==> src/rtl/mpu_pkg.sv <==
// Shared MPU definitions: instruction/decoder widths, issue FSM encodings, NOP word.
// Pure declarations; no timing or flow control of its own.
package mpu_pkg;

    localparam int INSTR_W   = 18;
    localparam int DEC_OUT_W = 9;

    typedef enum logic [1:0] {
        ST_IDLE  = 2'd0,
        ST_ISSUE = 2'd1,
        ST_DONE  = 2'd2
    } issue_state_e;

    localparam logic [INSTR_W-1:0] NOP_WORD = '0;

endpackage

==> src/rtl/mpu_issue_buf.sv <==
// Program buffer: DEPTH x INSTR_W regfile, one synchronous write and one combinational read.
// Write lands at the clock edge, read is same-cycle; no backpressure, contents are never reset.
module mpu_issue_buf
    import mpu_pkg::*;
#(
    parameter int INSTR_W = mpu_pkg::INSTR_W,
    parameter int DEPTH   = 16,
    parameter int ADDR_W  = 4
) (
    input  logic               clk,
    input  logic               wr_en,
    input  logic [ADDR_W-1:0]  wr_addr,
    input  logic [INSTR_W-1:0] wr_data,
    input  logic [ADDR_W-1:0]  rd_addr,
    output logic [INSTR_W-1:0] rd_data
);

    logic [INSTR_W-1:0] mem_q [DEPTH];

    always_ff @(posedge clk) begin
        if (wr_en) begin
            mem_q[wr_addr] <= wr_data;
        end
    end

    assign rd_data = mem_q[rd_addr];

endmodule

==> src/rtl/mpu_issue.sv <==
// Issue sequencer: plays len words from the buffer (loop_cnt+1 times) to the decoder, then pulses done.
// First word valid the cycle after start, one word per cycle; holds word while instr_ready=0 (MPU_ISSUE_NOP_SKIP_EN skips zero words).
module mpu_issue
    import mpu_pkg::*;
#(
    parameter int INSTR_W = mpu_pkg::INSTR_W,
    parameter int DEPTH   = 16,
    parameter int ADDR_W  = 4
) (
    input  logic               clk,
    input  logic               rst_n,
    input  logic               wr_en,
    input  logic [ADDR_W-1:0]  wr_addr,
    input  logic [INSTR_W-1:0] wr_data,
    input  logic               start,
    input  logic [ADDR_W:0]    len,
    input  logic [7:0]         loop_cnt,
    output logic               instr_valid,
    input  logic               instr_ready,
    output logic [INSTR_W-1:0] instr,
    output logic [ADDR_W-1:0]  pc,
    output logic               busy,
    output logic               done
);

    localparam logic [ADDR_W:0]   LEN_MAX = (ADDR_W+1)'(DEPTH);
    localparam logic [ADDR_W:0]   LEN_ONE = (ADDR_W+1)'(1);
    localparam logic [ADDR_W-1:0] PC_ONE  = ADDR_W'(1);

    issue_state_e       state_q, state_d;
    logic [ADDR_W-1:0]  pc_q, pc_d;
    logic [7:0]         iter_q, iter_d;
    logic [ADDR_W:0]    len_q, len_d;
    logic [7:0]         loop_q, loop_d;

    logic [INSTR_W-1:0] rd_word;
    logic               buf_we;
    logic               last_word;
    logic               advance;

    // Loading is only allowed while idle so a running program can't be altered underneath itself.
    assign buf_we = wr_en && (state_q == ST_IDLE);

    mpu_issue_buf #(
        .INSTR_W (INSTR_W),
        .DEPTH   (DEPTH),
        .ADDR_W  (ADDR_W)
    ) u_buf (
        .clk     (clk),
        .wr_en   (buf_we),
        .wr_addr (wr_addr),
        .wr_data (wr_data),
        .rd_addr (pc_q),
        .rd_data (rd_word)
    );

    assign last_word = ({1'b0, pc_q} == (len_q - LEN_ONE));

    always_comb begin
        state_d     = state_q;
        pc_d        = pc_q;
        iter_d      = iter_q;
        len_d       = len_q;
        loop_d      = loop_q;
        instr_valid = 1'b0;
        instr       = '0;
        advance     = 1'b0;

        case (state_q)
            ST_IDLE: begin
                if (start) begin
                    len_d   = (len > LEN_MAX) ? LEN_MAX : len;
                    loop_d  = loop_cnt;
                    pc_d    = '0;
                    iter_d  = '0;
                    state_d = (len == '0) ? ST_DONE : ST_ISSUE;
                end
            end
            ST_ISSUE: begin
                instr = rd_word;
`ifdef MPU_ISSUE_NOP_SKIP_EN
                // A NOP is consumed locally in one cycle without presenting it to the decoder.
                instr_valid = (rd_word != INSTR_W'(NOP_WORD));
                advance     = (instr_valid && instr_ready) || !instr_valid;
`else
                instr_valid = 1'b1;
                advance     = instr_ready;
`endif
                if (advance) begin
                    if (!last_word) begin
                        pc_d = pc_q + PC_ONE;
                    end else if (iter_q != loop_q) begin
                        pc_d   = '0;
                        iter_d = iter_q + 8'd1;
                    end else begin
                        state_d = ST_DONE;
                    end
                end
            end
            ST_DONE: begin
                state_d = ST_IDLE;
            end
            default: begin
                state_d = ST_IDLE;
            end
        endcase
    end

    always_ff @(posedge clk) begin
        if (!rst_n) begin
            state_q <= ST_IDLE;
            pc_q    <= '0;
            iter_q  <= '0;
            len_q   <= '0;
            loop_q  <= '0;
        end else begin
            state_q <= state_d;
            pc_q    <= pc_d;
            iter_q  <= iter_d;
            len_q   <= len_d;
            loop_q  <= loop_d;
        end
    end

    assign pc   = pc_q;
    assign busy = (state_q != ST_IDLE);
    assign done = (state_q == ST_DONE);

endmodule

==> config.mk <==
export PLATFORM = ihp-sg13g2
export DESIGN_NAME = mpu_issue
export DESIGN_NICKNAME = d
export VERILOG_FILES = /design/src/rtl/mpu_pkg.sv /design/src/rtl/mpu_issue_buf.sv /design/src/rtl/mpu_issue.sv
export SDC_FILE = /design/constraint.sdc
export NUM_CORES = 1
export LEC_CHECK = 0
export BUFFER_PORTS_ARGS = -buffer_cell sg13g2_buf_1
export CELL_PAD_IN_SITES_DETAIL_PLACEMENT = 1
export CELL_PAD_IN_SITES_GLOBAL_PLACEMENT = 2
export CORE_MARGIN = 25
export CORE_UTILIZATION = 43
export CTS_BUF_LIST = sg13g2_buf_2 sg13g2_buf_4 sg13g2_buf_8
export DETAILED_ROUTE_END_ITERATION = 10
export PLACE_DENSITY = 0.77
export SKIP_CTS_REPAIR_TIMING = 1
export SLEW_MARGIN = 5
export SYNTH_ARGS = -nofsm -noshare
export SYNTH_HDL_FRONTEND = slang
export SYNTH_SLANG_ARGS = --single-unit
==> constraint.sdc <==
create_clock -name clk -period 1.2 [get_ports clk]
set_input_delay 0.12 -clock clk [delete_from_list [all_inputs] [get_ports clk]]
set_output_delay 0.12 -clock clk [all_outputs]
set_load 0.005 [all_outputs]
==> results of run 1 <==
[where the power goes]
| part | internal (mW) | switching (mW) | total, mW |
|---|---|---|---|
| combinational | 2.08 | 1.07 | 3.15 |
| clock | 3.02 | 2.65 | 5.67 |
| sequential | 17.6 | 0.861 | 18.5 |
| total | 22.7 | 4.58 | 27.3 |
[routing by layer]
metal   part of all wire  global-route usage
Metal2              0.56               0.191
Metal3              0.42               0.120
Metal4             0.013            0.000189
Metal5                 0                   0
[how the worst max path moves through the flow]
stage	start	to	slack [ps]	cells after the start
6_report	flop	instr[16]	-290	6
5_1_grt	flop	instr[16]	-400	6
4_1_cts	flop	instr[4]	-410	6
3_5_place_dp	len_q[1]	flop	-330	8
3_3_place_gp	iter_q[3]	flop	-280	8
2_1_floorplan	pc[1]	flop	-70	9
[cell usage in the layout (no fill, tap or decap), types with 6 or more instances in the layout]
cell           instances
buf_2                 24
o21ai_1               18
nor2_1                15
a21oi_1               16
buf_1                170
nand4_1                6
buf_16                29
mux2_1               289
dfrbpq_1             311
buf_4                 14
and2_1                26
mux4_1                90
nand2_1               20
dlygate4sd3_1          7
nand3_1               13
nor2_2                12
buf_8                109
inv_1                 11
tiehi                319
xor2_1                 8
dfrbpq_2               8
nand2b_1               9
[critical path: stages (launching register included)]
cell,delay (ps)
dfrbpq_2,220
buf_8,120
buf_16,90
mux4_1,250
mux4_1,240
and2_1,90
buf_1,70
[area by class of cell]
type / count / area share
tie cells: 319 / 0.0676
flip-flops and latches: 319 / 0.456
clock inverters: 1 / 0.000159
repair buffers: 304 / 0.131
clock buffers: 49 / 0.0337
multi-input cells: 568 / 0.309
inverters: 12 / 0.00212
[cells by family after synthesis]
group | Yosys count
flip-flops | 319
buffers and inverters | 121
XOR/XNOR | 11
AO/OA/AOI/OAI | 42
AND/OR/NAND/NOR | 135
multiplexers | 380
other | 1
[registers in the layout, summed over array words and instances (netlist names), named ones only]
name	count
state_q	2
len_q	5
pc	4
iter_q	8
u_buf.mem_q	288
loop_q	8
==> run_results.csv, run 1 <==
group,metric,value,unit
drt,wl_metal2,30300,microns
power,vdd_drop_max,11300,uV
placed_design,gp_congestion,0.452,
clock_network,clk_latency,290,ps
synth,ys_types,36,
synth,ys_seq_area_frac,0.573,
clock_network,htreeDepth,3,
worst_hold_path,hold_start,"loop_cnt[1]",
synth,synth_most_common_cell,"dfrbpq_1",
placed_design,dp_hpwl,39800,microns
drt,metal3_length,22900,microns
critical_path,path_class,"reg2out",
clock_network,cts_tree,"built",
drt,vias_per_cell,5.76,
synth,synth_warnings,1,
drt,wl,53900,microns
drt,drt_first_iter_violations,333,
drt,ant_nets,0,
placed_design,place_worst_setup_slack,-327,ps
critical_path,worstSetupEndpointType,"primary output",
clock_network,cts_buffer_depth,3,
critical_path,r2r_setup_slack,-240,ps
sta,fin_crit,1490,ps
clock_network,clock-sinks,319,
drt,metal4_length,678,microns
placed_design,io_buffers,64,
floorplan,die_w,302,microns
synth,synth_xor_xnor_area_share,0.00585,
flow_run,maxCapViolCount,0,
sta,skew,11.2,ps
synth,netlist.area_leader.share,0.573,
floorplan,die_area,91100,sq um
synth,synth_mux_area_frac,0.319,
sta,tightestPinTransition,218,ps
sta,max-slew-margin-rel,0.913,
cells_and_area,syn2layout_area_growth,25.6,%
cells_and_area,fin_nets,1613,
placed_design,dp.cells,1489,
worst_hold_path,hold_path.class,"in2reg",
floorplan,pin_count,65,
sta,period_share,1.25,
sta,finalSetupViolCount,214,
power,leakage,1910,nW
synth,synth_area_per_cell,27.0,sq um
clock_network,cts_buffers,49,
global_routing,grt-ovfl-total,0,
critical_path,timing.rr.start,"len_q[1]",
global_routing,antenna_found_initial,0,
sta,grt_setup_unrepaired,"yes",
clock_network,clk_pin_slew,30,ps
sta,hold_violations,0,
critical_path,cp.arrival,1370,ps
worst_hold_path,hold_end,"loop_q[1]",
critical_path,worstPathRequired,1080,ps
floorplan,num_rows,66,
critical_path,cp_max_fo,8,
drt,wl_per_cell,34.3,microns
drt,firstDrtPassIters,4,
sta,finalMaxSlewViolations,0,
sta,fanout_violations,0,
drt,drc,0,
synth,synth.largest_area_cell,"dfrbpq_1",
cells_and_area,nFillCells,3620,
drt,vias,9050,
sta,tns,-12260,ps
power,finalPower,27.3,mW
cells_and_area,n_antenna_cell,0,
floorplan,initial_utilization,0.436,
synth,synth-simple-area-share,0.0440,
status,violations,"negative setup slack",
cells_and_area,drive_above_1_share,0.139,
cells_and_area,layoutNonFillerInstCount,1572,
synth,synth-main-ff-cell,"dfrbpq_1",
floorplan,core,62600,sq um
global_routing,grt_pass1_vias,10200,
synth,syn_inst,1009,
cells_and_area,multi_input_area,10600,sq um
synth,ys_ff_latch,319,
cells_and_area,fin_area,34300,sq um
cells_and_area,final_core_util,0.547,
power,cellPowerDensity,797,nW/um^2
synth,syn_area,27300,sq um
placed_design,dpl-instance-area,31600,sq um
floorplan,die_h,302,microns
global_routing,grt_usage,0.0761,
synth,synthTopCellsByArea,"dfrbpq_1, mux2_1, mux4_1",
sta,setup_ws,-295,ps
status,status,"finished with violations",
synth,synth_common_cells,"dfrbpq_1, mux2_1, mux4_1",
floorplan,nWellTaps,0,
clock_network,ctsRootBufferMaster,"buf_8",
critical_path,reg2reg_depth,9,
global_routing,grt_pass1_wl,79000,microns
cells_and_area,seq_area,15600,sq um
critical_path,startpoint_type,"flop",
sta,hold_slack,21.9,ps
global_routing,grt_max_degree,9,
synth,synth_comb_area_leader,"multiplexers",
sta,fmax,669,MHz
synth,synth_compound_area_frac,0.0149,
worst_hold_path,worstHoldPathCells,3,
Power figures use the tool's default switching activity.
==> inputs of run 2 (changes only) <==
--- a/config.mk
+++ b/config.mk
@@ -12,7 +12,7 @@
 export CORE_UTILIZATION = 43
 export CTS_BUF_LIST = sg13g2_buf_2 sg13g2_buf_4 sg13g2_buf_8
 export DETAILED_ROUTE_END_ITERATION = 10
-export PLACE_DENSITY = 0.77
+export PLACE_DENSITY_LB_ADDON = 0.1
 export SKIP_CTS_REPAIR_TIMING = 1
 export SLEW_MARGIN = 5
 export SYNTH_ARGS = -nofsm -noshare
==> run_results.csv, run 2 (same netlist as run 1, synthesis figures left out) <==
group,metric,value,unit
status,status,"finished with violations",
status,violations,"negative setup slack",
drt,firstDrtPassIters,4,
critical_path,worstPathRequired,1080,ps
sta,hold_violations,0,
cells_and_area,layoutNonFillerInstCount,1580,
floorplan,nWellTaps,0,
floorplan,num_rows,66,
critical_path,cp.arrival,1390,ps
power,leakage,1900,nW
placed_design,dp.cells,1497,
clock_network,ctsRootBufferMaster,"buf_8",
floorplan,core,62600,sq um
drt,wl_per_cell,33.3,microns
sta,skew,8.04,ps
critical_path,path_cells,"buf_16 -> buf_2 -> buf_16 -> mux4_1 -> mux4_1 -> and2_2 -> buf_8",
worst_hold_path,worstHoldPathCells,3,
cells_and_area,drive_above_1_share,0.155,
sta,fin_crit,1510,ps
placed_design,io_buffers,64,
worst_hold_path,hold_path.class,"in2reg",
global_routing,antenna_found_initial,0,
clock_network,clk_pin_slew,30,ps
floorplan,die_h,302,microns
cells_and_area,syn2layout_area_growth,27.3,%
sta,fanout_violations,0,
sta,setup_ws,-313,ps
clock_network,clk_latency,290,ps
drt,vias_per_cell,5.69,
global_routing,grt-ovfl-total,0,
power,vdd_drop_max,7600,uV
global_routing,grt_pass1_vias,10300,
sta,finalSetupViolCount,86,
flow_run,maxCapViolCount,0,
critical_path,reg2reg_depth,10,
cells_and_area,final_common_cell,"tiehi",
placed_design,dp_hpwl,39300,microns
power,finalPower,27.3,mW
clock_network,cts_buffers,49,
clock_network,cts_tree,"built",
floorplan,die_w,302,microns
cells_and_area,fin_nets,1621,
global_routing,grt_usage,0.0759,
clock_network,cts_buffer_depth,3,
cells_and_area,nFillCells,3557,
sta,grt_setup_unrepaired,"yes",
drt,ant_nets,0,
critical_path,worstSetupEndpointType,"primary output",
sta,fmax,661,MHz
cells_and_area,n_antenna_cell,0,
sta,tightestPinTransition,305,ps
critical_path,path_class,"reg2out",
critical_path,startpoint_type,"flop",
floorplan,initial_utilization,0.436,
placed_design,gp_congestion,0.466,
clock_network,htreeDepth,3,
global_routing,grt_max_degree,9,
clock_network,clock-sinks,319,
global_routing,grt_pass1_wl,78700,microns
power,cellPowerDensity,786,nW/um^2
sta,period_share,1.26,
critical_path,cp_max_fo,7,
drt,drc,0,
sta,finalMaxSlewViolations,0,
critical_path,slowest_delay,220,ps
drt,wl,52600,microns
cells_and_area,largest_reg_flops,288,
critical_path,slowest_stage,"mux4_1",
sta,max-slew-margin-rel,0.879,
cells_and_area,mostFrequentLayoutCells,"tiehi, dfrbpq_1, mux2_1",
drt,vias,8997,
cells_and_area,largest_register,"u_buf.mem_q",
floorplan,die_area,91100,sq um
cells_and_area,reg.largest.list,"u_buf.mem_q (288), iter_q (8), loop_q (8)",
floorplan,pin_count,65,
drt,drt_first_iter_violations,353,
## run 2: cell types whose count changed in the layout (fill, tap and decap cells not counted), moves of 2 or more
cell / previous run / this run
and2_1: 26 / 22
and2_2: 0 / 4
buf_1: 170 / 160
buf_16: 29 / 40
buf_2: 24 / 41
buf_4: 14 / 5
buf_8: 109 / 111
dlygate4sd3_1: 7 / 4
nand2_1: 20 / 18
nand2_2: 2 / 4
nor4_1: 5 / 3
nor4_2: 1 / 3
## run 2: power by group
part / internal [mW] / switching [mW] / total (mW)
sequential: 17.6 / 0.836 / 18.5
clock: 3.02 / 2.64 / 5.66
combinational: 2.10 / 1.08 / 3.18
total: 22.7 / 4.55 / 27.3
## run 2: final timing paths
kind | startpoint | to | slack, ps
worst max-delay path | flop | instr[4] | -310
worst min-delay path | loop_cnt[3] | loop_q[3] | 20
worst max register to register | len_q[1] | flop | -250
worst min register to register | loop_q[1] | loop_q[1] | 310
## run 2: final cells by class
cell class	count	area, sq um	area share
Timing Repair Buffer	312	4950	0.142
Clock buffer	49	1160	0.0333
Clock inverter	1	5.44	0.000157
Tie cell	319	2320	0.0666
Multi-Input combinational cell	568	10600	0.305
Inverter	12	70.8	0.00204
Sequential cell	319	15600	0.450
## run 2: layer usage
metal | wire length [microns] | GRT usage
Metal2 | 28500 | 0.183
Metal3 | 23700 | 0.126
Metal4 | 420 | 0
Metal5 | 0 | 0
## run 2: stage by stage
stage                     setup WS [ps]  setup TNS [ps]  instance area (sq um)  utilization  hold WS [ps]
after floorplan                   -66.2            -248                  29600            -           207
after global placement             -259          -13460                  32000        0.511           302
after detailed placement           -263          -18050                  32000        0.511           309
after CTS                          -403          -25700                  33100        0.529         -13.3
after global routing               -422          -21680                  34700        0.555         0.785
final                              -313          -10110                  34700        0.555          15.4
## run 2: critical path: cells and delay by family, from the launching register on
kind,cells,cell delay (ps)
mux,2,430
simple gates,1,120
flops,1,200
buf+inv,4,350
==> inputs of run 3 (changes only) <==
--- a/config.mk
+++ b/config.mk
@@ -8,6 +8,7 @@
 export BUFFER_PORTS_ARGS = -buffer_cell sg13g2_buf_1
 export CELL_PAD_IN_SITES_DETAIL_PLACEMENT = 1
 export CELL_PAD_IN_SITES_GLOBAL_PLACEMENT = 2
+export CORE_ASPECT_RATIO = 1.25
 export CORE_MARGIN = 25
 export CORE_UTILIZATION = 43
 export CTS_BUF_LIST = sg13g2_buf_2 sg13g2_buf_4 sg13g2_buf_8
==> run_results.csv, run 3 (same netlist as run 1, synthesis figures left out) <==
group,metric,value,unit
status,status,"finished with violations",
status,violations,"negative setup slack",
cells_and_area,n_antenna_cell,0,
sta,skew,7.28,ps
critical_path,cp_max_fo,8,
critical_path,r2r_setup_slack,-180,ps
power,switching_share,0.167,
clock_network,htreeDepth,3,
sta,fin_crit,1510,ps
cells_and_area,largest_reg_flops,288,
floorplan,die_area,91300,sq um
clock_network,cts_tree,"built",
drt,ant_nets,0,
clock_network,clk_pin_slew,30,ps
cells_and_area,multi_input_area,10600,sq um
critical_path,worstSetupEndpointType,"primary output",
clock_network,clk_latency,300,ps
sta,tightestPinTransition,224,ps
power,pwr-share-clk,0.208,
critical_path,r2r_end,"pc[2]",
critical_path,timing.rr.start,"len_q[2]",
placed_design,dpl-instance-area,32200,sq um
global_routing,grt_pass1_wl,79900,microns
drt,drt_first_iter_violations,248,
floorplan,pin_count,65,
global_routing,grt_pass1_vias,10200,
worst_hold_path,hold_start,"loop_cnt[3]",
sta,period_share,1.26,
cells_and_area,nFillCells,3596,
cells_and_area,fin_nets,1617,
power,cellPowerDensity,790,nW/um^2
cells_and_area,final_core_util,0.550,
drt,vias,8996,
critical_path,path_class,"reg2out",
floorplan,num_rows,74,
global_routing,grt-ovfl-total,0,
clock_network,clock-sinks,319,
worst_hold_path,hold_end,"loop_q[3]",
floorplan,die_h,332,microns
drt,wl_per_cell,34.0,microns
cells_and_area,drive_above_1_share,0.143,
power,switchingPower,4.56,mW
worst_hold_path,hold_path.class,"in2reg",
sta,finalSetupViolCount,163,
power,p_comb_frac,0.116,
placed_design,dp.cells,1494,
sta,fmax,664,MHz
drt,drc,0,
sta,setup_ws,-306,ps
power,intPower,22.7,mW
power,vdd_drop_max,7080,uV
drt,firstDrtPassIters,4,
critical_path,reg2reg_depth,9,
placed_design,dp_hpwl,40000,microns
sta,finalMaxSlewViolations,0,
cells_and_area,largest_register,"u_buf.mem_q",
floorplan,nWellTaps,0,
cells_and_area,reg.largest.list,"u_buf.mem_q (288), iter_q (8), loop_q (8)",
cells_and_area,syn2layout_area_growth,26.8,%
cells_and_area,final_common_cell,"tiehi",
global_routing,antenna_found_initial,0,
cells_and_area,mostFrequentLayoutCells,"tiehi, dfrbpq_1, mux2_1",
floorplan,initial_utilization,0.434,
cells_and_area,seq_area,15600,sq um
clock_network,cts_buffer_depth,3,
drt,wl,53500,microns
sta,fanout_violations,0,
clock_network,cts_buffers,49,
clock_network,ctsRootBufferMaster,"buf_8",
power,p_seq_frac,0.677,
critical_path,cp.arrival,1390,ps
global_routing,grt_usage,0.0764,
sta,hold_violations,0,
critical_path,worstPathRequired,1080,ps
placed_design,gp_congestion,0.481,
flow_run,maxCapViolCount,0,
cells_and_area,fin_area,34600,sq um
power,leakage,1920,nW
critical_path,startpoint_type,"flop",
drt,vias_per_cell,5.71,
worst_hold_path,worstHoldPathCells,3,
floorplan,core,62800,sq um
floorplan,die_w,275,microns
sta,max-slew-margin-rel,0.911,
placed_design,io_buffers,64,
global_routing,grt_max_degree,9,
power,finalPower,27.3,mW
sta,grt_setup_unrepaired,"yes",
cells_and_area,layoutNonFillerInstCount,1576,
## run 3: cell count changes in the layout (fill, tap and decap cells not counted), moves of 7 or more
cell / change
buf_1: +9
buf_2: -12
buf_4: +7
buf_8: -8
## run 3: critical path: stages, from the launching register on
cell      delay (ps)
dfrbpq_2         220
buf_16           100
buf_2            100
mux4_1           230
mux4_1           270
and2_1           100
buf_1             70
## run 3: layout make-up
| cell class | instances | share of cell area |
|---|---|---|
| clock buffer | 49 | 0.0334 |
| tie | 319 | 0.0669 |
| multi-input combinational | 568 | 0.306 |
| timing repair buffer | 308 | 0.139 |
| clock inverter | 1 | 0.000157 |
| sequential | 319 | 0.452 |
| inverter | 12 | 0.00210 |
## run 3: layer usage
| layer | GRT usage | routed length (microns) |
|---|---|---|
| Metal2 | 0.192 | 30500 |
| Metal3 | 0.121 | 22800 |
| Metal4 | 0 | 214 |
| Metal5 | 0 | 0 |
## run 3: worst max-delay path by stage
stage	to	slack, ps	cells after the start
2_1_floorplan	flop	-70	9
3_3_place_gp	flop	-150	8
3_5_place_dp	flop	-220	8
4_1_cts	instr[15]	-450	6
5_1_grt	instr[8]	-410	7
6_report	instr[7]	-310	6
## run 3: stage by stage
step	hold WS (ps)	TNS [ps]	setup WS, ps
2_1_floorplan	207	-248	-66.2
3_3_place_gp	296	-11200	-148
3_5_place_dp	307	-20270	-223
4_1_cts	-24.9	-29740	-455
5_1_grt	2.41	-34590	-413
6_report	20.9	-11840	-306
## run 3: power by group through the flow
stage / registers [mW] / clock network [mW] / logic, mW
final: 18.5 / 5.67 / 3.16
after global routing: 18.7 / 6.16 / 3.46
after CTS: 18.5 / 5.75 / 3.07
after detailed placement: 18.6 / 0 / 3.03
after global placement: 18.6 / 0 / 2.96
after floorplan: 18.3 / 0 / 2.37
